$ cat src/rtl/cfg_write_scheduler.sv
// ---------------------------------------------------------------------------
// cfg_write_scheduler
//
// Merges byte-wide configuration writes from two requesters (host and
// sweep/sequencer) into a small in-order FIFO. The FIFO is drained at most
// one entry per synth frame, in the frame_state slot COMMIT_STATE, so
// register updates never land in the middle of a voice computation.
//
// Ports
//   clk          sole clock, rising edge
//   reset        synchronous active-high reset
//   frame_state  synth sequencer state 0..7
//   host_valid / host_addr / host_data / host_ready
//                host byte-write request channel
//   seq_valid  / seq_addr  / seq_data  / seq_ready
//                sequencer byte-write request channel
//                addr[3:1] = cfg word address, addr[0] = byte select
//   cfg_we       byte enables to the cfg register file ([0] low, [1] high)
//   cfg_w_addr   cfg word address
//   cfg_w_data   write byte replicated in both halves
//   fifo_count   number of queued entries, 0..DEPTH
// ---------------------------------------------------------------------------

// Runtime invariants of the scheduler, kept apart from the datapath.
module cfg_write_scheduler_chk #(
    parameter int DEPTH = 4
) (
    input logic       clk,
    input logic       reset,
    input logic       host_valid,
    input logic       host_ready,
    input logic       seq_valid,
    input logic       seq_ready,
    input logic [1:0] cfg_we,
    input logic [3:0] fifo_count
);

    a_single_ready: assert property (@(posedge clk) !(host_ready && seq_ready));

    a_host_ready_needs_valid: assert property (@(posedge clk) host_ready |-> host_valid);

    a_seq_ready_needs_valid: assert property (@(posedge clk) seq_ready |-> seq_valid);

    a_count_bound: assert property (@(posedge clk) 32'(fifo_count) <= DEPTH);

    a_single_byte_enable: assert property (@(posedge clk) cfg_we != 2'b11);

    a_reset_quiet: assert property (@(posedge clk)
        reset |-> (!host_ready && !seq_ready && (cfg_we == 2'b00)));

endmodule

module cfg_write_scheduler #(
    parameter int DEPTH        = 4,
    parameter int COMMIT_STATE = 7
) (
    input  logic        clk,
    input  logic        reset,
    input  logic [2:0]  frame_state,
    input  logic        host_valid,
    input  logic [3:0]  host_addr,
    input  logic [7:0]  host_data,
    output logic        host_ready,
    input  logic        seq_valid,
    input  logic [3:0]  seq_addr,
    input  logic [7:0]  seq_data,
    output logic        seq_ready,
    output logic [1:0]  cfg_we,
    output logic [2:0]  cfg_w_addr,
    output logic [15:0] cfg_w_data,
    output logic [3:0]  fifo_count
);

    localparam int         PTR_W          = (DEPTH > 1) ? $clog2(DEPTH) : 1;
    localparam logic [3:0] DEPTH_C        = 4'(DEPTH);
    localparam logic [2:0] COMMIT_STATE_C = 3'(COMMIT_STATE);

    // FIFO entry layout: {addr[3:0], data[7:0]}
    logic [11:0]      mem_r [DEPTH];
    logic [PTR_W-1:0] wr_ptr_r;
    logic [PTR_W-1:0] rd_ptr_r;
    logic [3:0]       count_r;

    // Set when the most recent accept came from the host. Cleared at reset
    // so the host wins the first tie.
    logic             last_host_r;

    logic             full_s;
    logic             empty_s;
    logic             grant_host_s;
    logic             grant_seq_s;
    logic             room_s;
    logic             accept_host_s;
    logic             accept_seq_s;
    logic             push_s;
    logic             pop_s;
    logic [11:0]      push_entry_s;
    logic [11:0]      head_s;

    assign full_s  = (count_r == DEPTH_C);
    assign empty_s = (count_r == 4'd0);
    assign head_s  = mem_r[rd_ptr_r];

    // Round-robin grant between the two requesters; no grant when idle.
    always_comb begin
        grant_host_s = 1'b0;
        grant_seq_s  = 1'b0;
        if (host_valid && seq_valid) begin
            grant_host_s = !last_host_r;
            grant_seq_s  = last_host_r;
        end else if (host_valid) begin
            grant_host_s = 1'b1;
        end else if (seq_valid) begin
            grant_seq_s = 1'b1;
        end else begin
            grant_host_s = 1'b0;
            grant_seq_s  = 1'b0;
        end
    end

    // Ready only to the granted side, and only while a slot is free. A full
    // FIFO keeps ready low even in the commit cycle: the slot freed by the
    // pop becomes usable one cycle later.
    always_comb begin
        room_s        = !full_s && !reset;
        host_ready    = grant_host_s && room_s;
        seq_ready     = grant_seq_s && room_s;
        accept_host_s = host_valid && host_ready;
        accept_seq_s  = seq_valid && seq_ready;
        push_s        = accept_host_s || accept_seq_s;
    end

    // Select the payload of whichever requester was accepted.
    always_comb begin
        push_entry_s = 12'h000;
        if (accept_host_s) begin
            push_entry_s = {host_addr, host_data};
        end else if (accept_seq_s) begin
            push_entry_s = {seq_addr, seq_data};
        end else begin
            push_entry_s = 12'h000;
        end
    end

    // Commit decision uses only registered FIFO state, so an entry pushed in
    // the commit slot cannot bypass straight to the register file.
    always_comb begin
        pop_s      = !reset && !empty_s && (frame_state == COMMIT_STATE_C);
        cfg_w_addr = head_s[11:9];
        cfg_w_data = {head_s[7:0], head_s[7:0]};
        if (pop_s) begin
            cfg_we = head_s[8] ? 2'b10 : 2'b01;
        end else begin
            cfg_we = 2'b00;
        end
    end

    assign fifo_count = count_r;

    // FIFO storage: written at the write pointer on every accept.
    always_ff @(posedge clk) begin
        if (reset) begin
            for (int i = 0; i < DEPTH; i++) begin
                mem_r[i] <= 12'h000;
            end
        end else if (push_s) begin
            mem_r[wr_ptr_r] <= push_entry_s;
        end else begin
            mem_r[wr_ptr_r] <= mem_r[wr_ptr_r];
        end
    end

    // FIFO pointers and occupancy; pointers wrap naturally at DEPTH.
    always_ff @(posedge clk) begin
        if (reset) begin
            wr_ptr_r <= '0;
            rd_ptr_r <= '0;
            count_r  <= 4'd0;
        end else begin
            if (push_s) begin
                wr_ptr_r <= PTR_W'(wr_ptr_r + 1'b1);
            end else begin
                wr_ptr_r <= wr_ptr_r;
            end
            if (pop_s) begin
                rd_ptr_r <= PTR_W'(rd_ptr_r + 1'b1);
            end else begin
                rd_ptr_r <= rd_ptr_r;
            end
            count_r <= count_r + {3'b000, push_s} - {3'b000, pop_s};
        end
    end

    // Round-robin history advances only on a real accept.
    always_ff @(posedge clk) begin
        if (reset) begin
            last_host_r <= 1'b0;
        end else if (accept_host_s) begin
            last_host_r <= 1'b1;
        end else if (accept_seq_s) begin
            last_host_r <= 1'b0;
        end else begin
            last_host_r <= last_host_r;
        end
    end

    cfg_write_scheduler_chk #(
        .DEPTH (DEPTH)
    ) u_chk (
        .clk        (clk),
        .reset      (reset),
        .host_valid (host_valid),
        .host_ready (host_ready),
        .seq_valid  (seq_valid),
        .seq_ready  (seq_ready),
        .cfg_we     (cfg_we),
        .fifo_count (fifo_count)
    );

endmodule
$ cat config.mk
export PLATFORM = ihp-sg13g2
export DESIGN_NAME = cfg_write_scheduler
export DESIGN_NICKNAME = d
export VERILOG_FILES = /design/src/rtl/cfg_write_scheduler.sv
export SDC_FILE = /design/constraint.sdc
export NUM_CORES = 1
export LEC_CHECK = 0
export BUFFER_PORTS_ARGS = -buffer_cell sg13g2_buf_4
export CAP_MARGIN = 20
export CORE_MARGIN = 17
export CORE_UTILIZATION = 30
export CTS_CLUSTER_SIZE = 4
export DETAILED_ROUTE_END_ITERATION = 8
export PLACE_DENSITY = 0.5
export RECOVER_POWER = 50
export SYNTH_ARGS = -nofsm -noshare
export SYNTH_HDL_FRONTEND = slang
export SYNTH_HIERARCHICAL = 1
export SYNTH_SLANG_ARGS = --single-unit
$ cat constraint.sdc
create_clock -name clk -period 3.77 [get_ports clk]
set_clock_uncertainty 0.1 [all_clocks]
set_input_delay 0.377 -clock clk [delete_from_list [all_inputs] [get_ports clk]]
set_output_delay 0.377 -clock clk [all_outputs]
set_load 0.03 [all_outputs]
==> flow_summary.toml, run 1 <==
[finish]
nNetsFinal = 448
antenna-diode-count = 0
layout_cell_share_with_drive_strength_beyond_1_pct = 14.5
mostFrequentLayoutCells = "sg13g2_dfrbpq_1 (59), sg13g2_tiehi (59), sg13g2_mux2_1 (52)"
layout-area-overhead-vs-synth_pct = 29.7

[hold_path]
hold_class = "in2reg"

[timing]
fmax_ghz = 0.494
final_hold_viol_count = 0
tns_ns = 0
setup_violations = 0
layout_min_cycle_time_ns = 2.02
fin_crit_sh_pct = 53.7
tightest_pin_transition_ns = 0.474
timing.slew.headroom_pct = 81.1
setup_repair_after_global_routing_missed_its_margin = "false"
layout_setup_ws_ns = 1.75
fanout_violations = 1
timing.final.max_slew_violations = 0

[routing]
route.metal3.wl_mm = 4.82
detail_route.vias_per_cell = 5.52
antenna_violating_nets_post_route = 0
drt_drc_violations_left = 0
drt-pass1-iter-count = 4
totalWireLength_mm = 11.5
post_drt_wl_per_cell_um = 27.5
metal2Wirelength_mm = 6.68
vias = 2320
dr_wl_metal4_um = 28
initialDrtViolationCount = 93

[clocking]
tritoncts.num_buffers = 17
post_cts_repair_resize_count = 0
clock_sink_count = 59
cts_hold_buf = 0
tritoncts = "built"
clockRootBuffer = "sg13g2_buf_8"
clk_pin_slew_ns = 0.03
clock_tree.buffer_depth = 2
h-tree-depth = 4
post-cts-setup-buffer-count = 0
clk-insertion-delay-late_ns = 0.29

[global_routing]
metal2_usage_pct = 14.1
globalRouteTotalUtil_pct = 5.42
gr_layer_usage_metal4_pct = 0
grt_antenna_before_repair = 0
overflow = 0
grt_util_metal3_pct = 8.28
first_global_vias = 2548
globalRoute.busiestLayer = "Metal2"
maximum_number_of_pins_on_one_net_before_global_route_repair = 17
grt_first_pass_wirelength_mm = 17.8

[placement]
dpl_worst_slack_ns = 1.62
gp_routability_congestion = 0.464
post-dp-hpwl_mm = 8.99
io_buffers = 57

[setup_path]
timing.setup.critical_path_class = "reg2out"
cp_data_arrival_time_ns = 1.55
setup_crit_end_kind = "output port"
start_kind = "flop"
worst-path-max-fanout = 8
required_ns = 3.29

[synthesis]
synth_cell_types = 30
synthesis.yosys.warnings = 3
synth-seq-area-share_pct = 49.0
synthesis.area_mm2 = 0.00589
top_reg_cell_synth = "sg13g2_dfrbpq_1"
syn_area_per_cell_um2 = 20.0
syn_inst_count = 294
ys_seq_elements = 59

[power]
pwr_cell_area_mw_per_mm2 = 260
leakagePower_uw = 0.760
fin_total_pwr_uw = 1980
vdd_drop_max_mv = 4.67

[floorplanning]
tapcell.inserted = 0
start_util_pct = 31.0
die_area_mm2 = 0.0303
die_y_um = 174
chipWidth_um = 174
io-pin-count = 58
std_cell_rows = 36
floorplan.core_area_mm2 = 0.0190

[outcome]
violations = "max-fanout violations"
run_status = "complete, but fails checks"

[flow_run]
timing.max_cap.violations = 0
## stage by stage
step	hold WS, ns	instances	utilization (%)	area, µm²
after floorplan	0.199	352	-	6310
after global placement	0.210	398	36.7	6970
after detailed placement	0.212	398	36.7	6970
after CTS	0.134	420	40.8	7750
after global routing	0.135	420	40.2	7650
final	0.141	420	40.2	7650
## final cells by class
type / instances / area, µm²
timing repair buffer: 79 / 893
inverter: 8 / 43.5
clock buffer: 17 / 749
tie: 59 / 428
clock inverter: 5 / 27.2
fill: 1164 / 11400
sequential: 59 / 2890
multi-input combinational: 193 / 2610
## synth_stat cells, types with 4 or more instances
cell,n,area [µm²]
sg13g2_nand2_1,5,36.3
sg13g2_dfrbpq_1,59,2890
sg13g2_buf_4,4,58.1
sg13g2_mux4_1,12,457
sg13g2_buf_2,5,45.4
sg13g2_nor2_1,10,72.6
sg13g2_a21oi_1,17,154
sg13g2_inv_1,8,43.5
sg13g2_mux2_1,52,943
sg13g2_nand3_1,27,245
sg13g2_buf_1,21,152
sg13g2_nor2b_1,38,345
sg13g2_nand4_1,4,43.5
## report_power, final
part / switching [µW] / internal, µW
registers: 14.3 / 897
clock network: 238 / 637
logic: 100 / 96.2
total: 353 / 1630
## worst max-delay path, stage by stage, from the launching register on
cell             delay (ns)
sg13g2_dfrbpq_1        0.34
sg13g2_buf_1           0.43
sg13g2_mux4_1          0.37
sg13g2_buf_4           0.12
## path summary, 6_finish.rpt
check                                      end  slack [ns]  cells after the start           from
worst max register to register     mem_r[0][9]        1.92                      5  fifo_count[3]
worst min register to register     mem_r[3][7]        0.22                      1    mem_r[3][7]
worst max-delay path            cfg_w_data[10]        1.75                      3           flop
worst min-delay path                      flop        0.14                      2          reset
## state kept, by name (all words and copies together) (netlist names), named ones only
register,flops
last_host_r,1
mem_r,48
fifo_count,4
rd_ptr_r,2
wr_ptr_r,2
## metal layers
layer / part of all wire [%] / up-vias
Metal1: - / 1271
Metal2: 58 / 1035
Metal3: 42 / 14
Metal4: 0.24 / 0
Metal5: 0 / -
## cells by family after synthesis
group | share of synthesized area [%]
AOI/OAI and AO/OA | 4.46
xor gates and xnor gates | 0.985
buffers and inverters | 6.28
DFF | 49.0
muxes | 23.8
other | 0.123
and+or+nand+nor | 15.3
Note: power is estimated with default switching activity, not from simulation.
==> run 2: changes to the inputs <==
- PLACE_DENSITY: 0.5 -> 0.52
- clock period: 3.77 -> 1.8 ns (I/O delays scaled with it)
==> run 2 against run 1 <==
The run still ends with max-fanout violations unresolved. Clock-buffer cell count unchanged. Worst setup slack worse by 1.5 ns. Final area up 1.7%. Sequential share of layout area down 0.62 points. Non-clock buffer count up 5. Sequential power up 110%. Via count up 1.0%. Worst hold slack worse by 0.0072 ns. Highest routed layer unchanged. Wire length up 0.13%. Clock power up 110%. Largest cell class unchanged. Die area unchanged. Critical path type unchanged. Global-route usage about the same.
==> flow_summary.toml, run 2 (synthesis results as in run 1) <==
[outcome]
run_status = "complete, but fails checks"
violations = "max-fanout violations"

[global_routing]
grt_antenna_before_repair = 0
overflow = 0
first_global_vias = 2542
maximum_number_of_pins_on_one_net_before_global_route_repair = 17
globalRouteTotalUtil_pct = 5.38
grt_first_pass_wirelength_mm = 18.0

[placement]
gp_routability_congestion = 0.479
io_buffers = 57
post-dp-hpwl_mm = 9.09

[timing]
tightest_pin_transition_ns = 0.333
setup_violations = 0
final_hold_viol_count = 0
fin_crit_sh_pct = 85.1
fmax_ghz = 0.653
tns_ns = 0
timing.final.max_slew_violations = 0
timing.slew.headroom_pct = 86.7
fanout_violations = 1
setup_repair_after_global_routing_missed_its_margin = "false"
layout_min_cycle_time_ns = 1.53

[clocking]
h-tree-depth = 4
cts_hold_buf = 0
clock_sink_count = 59
post-cts-setup-buffer-count = 0
clockRootBuffer = "sg13g2_buf_8"
clock_tree.buffer_depth = 2
tritoncts = "built"
post_cts_repair_resize_count = 0
clk_pin_slew_ns = 0.03
clk-insertion-delay-late_ns = 0.28
tritoncts.num_buffers = 17

[routing]
initialDrtViolationCount = 91
dr_wl_metal4_um = 51
drt_drc_violations_left = 0
totalWireLength_mm = 11.5
vias = 2344
post_drt_wl_per_cell_um = 27.2
drt-pass1-iter-count = 4
antenna_violating_nets_post_route = 0
detail_route.vias_per_cell = 5.52
metal2Wirelength_mm = 6.57
route.metal3.wl_mm = 4.92

[setup_path]
crit_path_cell_trace = "buf_8, mux4_1, buf_4"
required_ns = 1.52
worst-path-buf-inv = 2
timing.setup.critical_path_class = "reg2out"
setup_crit_end_kind = "output port"
critical_path.slowest_cell = "sg13g2_dfrbpq_1"
slowest_delay_ns = 0.38
cp_data_arrival_time_ns = 1.25
reg2reg_depth = 5
worst-path-max-fanout = 7
crit_family = "flip-flops"
start_kind = "flop"
worstSetupPathDepth = 3

[floorplanning]
die_area_mm2 = 0.0303
io-pin-count = 58
std_cell_rows = 36
die_y_um = 174
start_util_pct = 31.0
floorplan.core_area_mm2 = 0.0190
tapcell.inserted = 0
chipWidth_um = 174

[finish]
largest_register_ffs = 48
mostFrequentLayoutCells = "sg13g2_dfrbpq_1 (59), sg13g2_tiehi (59), sg13g2_mux2_1 (52)"
fillers = 1156
nNetsFinal = 453
layout-area-overhead-vs-synth_pct = 31.9
multi_input_area_mm2 = 0.00262
layout_cell_share_with_drive_strength_beyond_1_pct = 17.2
top_register = "mem_r"
post-route-util_pct = 40.9
antenna-diode-count = 0
final-seq-area_mm2 = 0.00289

[power]
leakagePower_uw = 0.758
pwr_cell_area_mw_per_mm2 = 535
fin_total_pwr_uw = 4160
vdd_drop_max_mv = 5.69

[flow_run]
timing.max_cap.violations = 0

[hold_path]
hold_path_depth = 4
hold_class = "in2reg"
[run 2: cell types whose count changed in the layout (fill, tap and decap cells not counted)]
cell / change
sg13g2_nor2b_2: +1
sg13g2_buf_4: +7
sg13g2_buf_2: +2
sg13g2_buf_8: +2
sg13g2_nor2b_1: -1
sg13g2_buf_1: -6
[run 2: power by group]
part           switching, µW  internal (µW)
registers               31.3           1880
logic                    210            213
clock network            492           1330
[run 2: final timing paths]
| check | endpoint | slack, ns | startpoint |
|---|---|---|---|
| hold / removal | fifo_count[1] | 0.13 | frame_state[1] |
| setup / recovery | cfg_w_data[1] | 0.27 | flop |
| hold reg to reg | mem_r[3][0] | 0.22 | mem_r[3][0] |
| setup reg to reg | mem_r[2][5] | 0.38 | fifo_count[3] |
[run 2: final cells by class]
cell class,instances,share of cell area [%]
inverter,8,0.560
clock inverter,5,0.350
clock buffer,17,9.64
sequential,59,37.2
multi-input combinational,193,33.7
timing repair buffer,84,13.1
tie,59,5.51
[run 2: tightest hold or removal path, cell delays in order]
cell and delay, ns:
sg13g2_buf_4 0.06, sg13g2_nor2b_2 0.11, sg13g2_nand4_1 0.06, sg13g2_a221oi_1 0.06
[run 2: routing by layer]
metal / share of wire, % / GRT usage (%)
Metal5: 0 / 0
Metal2: 57 / 13.7
Metal4: 0.44 / 0
Metal3: 43 / 8.48
[run 2: metrics by stage]
step | instance area (µm²) | setup slack [ns] | hold WS (ns) | cells
after floorplan | 6310 | 0.456 | 0.199 | 352
after global placement | 7060 | 0.313 | 0.212 | 403
after detailed placement | 7060 | 0.318 | 0.211 | 403
after CTS | 7830 | 0.212 | 0.0879 | 425
after global routing | 7770 | 0.157 | 0.122 | 425
final | 7770 | 0.268 | 0.134 | 425
==> run 3: changes to the inputs <==
- REMOVE_ABC_BUFFERS: not set -> 1
==> run 3 against run 2 <==
The flow still finishes with violations (max-fanout violations). Highest routed layer unchanged. Wire length rose by 0.83%. Clock-buffer cell count did not move. Largest cell class unchanged. Die area did not move. Sequential cell count did not move.
==> flow_summary.toml, run 3 (synthesis results as in run 1) <==
[outcome]
run_status = "complete, but fails checks"
violations = "max-fanout violations"

[clocking]
post_cts_repair_resize_count = 0
clk-insertion-delay-late_ns = 0.29
clock_tree.buffer_depth = 2
clock_sink_count = 59
tritoncts = "built"
tritoncts.num_buffers = 17
h-tree-depth = 4
clockRootBuffer = "sg13g2_buf_8"
cts_hold_buf = 0
post-cts-setup-buffer-count = 0
clk_pin_slew_ns = 0.03

[routing]
detail_route.vias_per_cell = 5.62
initialDrtViolationCount = 138
totalWireLength_mm = 11.6
drt-pass1-iter-count = 4
route.metal3.wl_mm = 5.15
dr_wl_metal4_um = 87
antenna_violating_nets_post_route = 0
post_drt_wl_per_cell_um = 27.2
drt_drc_violations_left = 0
vias = 2406
metal2Wirelength_mm = 6.40

[timing]
tns_ns = 0
setup_repair_after_global_routing_missed_its_margin = "false"
fmax_ghz = 0.618
fanout_violations = 1
setup_violations = 0
layout_setup_ws_ns = 0.181
fin_crit_sh_pct = 89.9
layout_min_cycle_time_ns = 1.62
timing.slew.headroom_pct = 85.8
timing.final.max_slew_violations = 0
tightest_pin_transition_ns = 0.355
final_hold_viol_count = 0

[setup_path]
start_kind = "flop"
required_ns = 1.52
worst-path-max-fanout = 7
cp_data_arrival_time_ns = 1.34
setup_crit_end_kind = "output port"
timing.setup.critical_path_class = "reg2out"

[placement]
post-dp-hpwl_mm = 9.08
gp_routability_congestion = 0.493
io_buffers = 57
place_inst = 406
dpl_worst_slack_ns = 0.282

[hold_path]
hold_class = "in2reg"

[power]
pwr_cell_area_mw_per_mm2 = 537
vdd_drop_max_mv = 6.55
fin_total_pwr_uw = 4180
leakagePower_uw = 0.757

[finish]
largest_register_ffs = 48
mostFrequentLayoutCells = "sg13g2_dfrbpq_1 (59), sg13g2_tiehi (59), sg13g2_buf_4 (53)"
antenna-diode-count = 0
layout-area-overhead-vs-synth_pct = 32.0
stdcell_count = 428
final-seq-area_mm2 = 0.00289
top_register = "mem_r"
fillers = 1156
layout_cell_share_with_drive_strength_beyond_1_pct = 17.1
nNetsFinal = 456
multi_input_area_mm2 = 0.00262

[global_routing]
overflow = 0
maximum_number_of_pins_on_one_net_before_global_route_repair = 17
grt_antenna_before_repair = 0
globalRouteTotalUtil_pct = 5.47
grt_first_pass_wirelength_mm = 18.3
first_global_vias = 2623

[floorplanning]
die_area_mm2 = 0.0303
chipWidth_um = 174
io-pin-count = 58
die_y_um = 174
std_cell_rows = 36
floorplan.core_area_mm2 = 0.0190
tapcell.inserted = 0
start_util_pct = 31.0

[flow_run]
timing.max_cap.violations = 0
run 3: changes by cell type in the layout (fill, tap and decap cells not counted):
cell,before,now
sg13g2_buf_8,3,1
sg13g2_buf_1,29,32
sg13g2_buf_4,51,53
run 3: stage by stage:
stage          instance area, µm²  hold WS, ns  utilization, %
6_report                     7780        0.105            40.9
2_1_floorplan                5990        0.133               -
3_3_place_gp                 7060        0.209            37.2
5_1_grt                      7780        0.119            40.9
4_1_cts                      7840        0.101            41.2
3_5_place_dp                 7060        0.212            37.2
run 3: path summary, 6_finish.rpt:
path                  from       endpoint  slack [ns]  cells after the start
max                   flop  cfg_w_data[6]        0.18                      3
min                  reset    rd_ptr_r[0]        0.10                      3
max reg2reg  fifo_count[0]   mem_r[1][10]        0.32                      6
min reg2reg    mem_r[3][5]    mem_r[3][5]        0.22                      1
run 3: final cells by class:
cell class | instances | share of cell area [%]
flip-flops and latches | 59 | 37.2
clock inverters | 5 | 0.350
tie cells | 59 | 5.51
multi-input cells | 193 | 33.7
clock buffers | 17 | 9.64
inverters | 8 | 0.560
repair buffers | 87 | 13.1
run 3: per-layer routing:
| metal | GRT usage [%] | vias to the layer above | part of all wire, % |
|---|---|---|---|
| Metal2 | 13.7 | 1092 | 55 |
| Metal4 | 0 | 0 | 0.75 |
| Metal3 | 8.75 | 24 | 44 |
| Metal1 | - | 1290 | - |
| Metal5 | 0 | - | 0 |
run 3: report_power, final:
group / switching (µW) / internal (µW)
registers: 32.8 / 1880
clock network: 507 / 1330
logic: 214 / 211
total: 753 / 3420
run 3: worst max-delay path, cell delays in order, from the launching register on:
cell and delay, ns:
sg13g2_dfrbpq_1 0.40, sg13g2_buf_4 0.27, sg13g2_mux4_1 0.28, sg13g2_buf_4 0.11
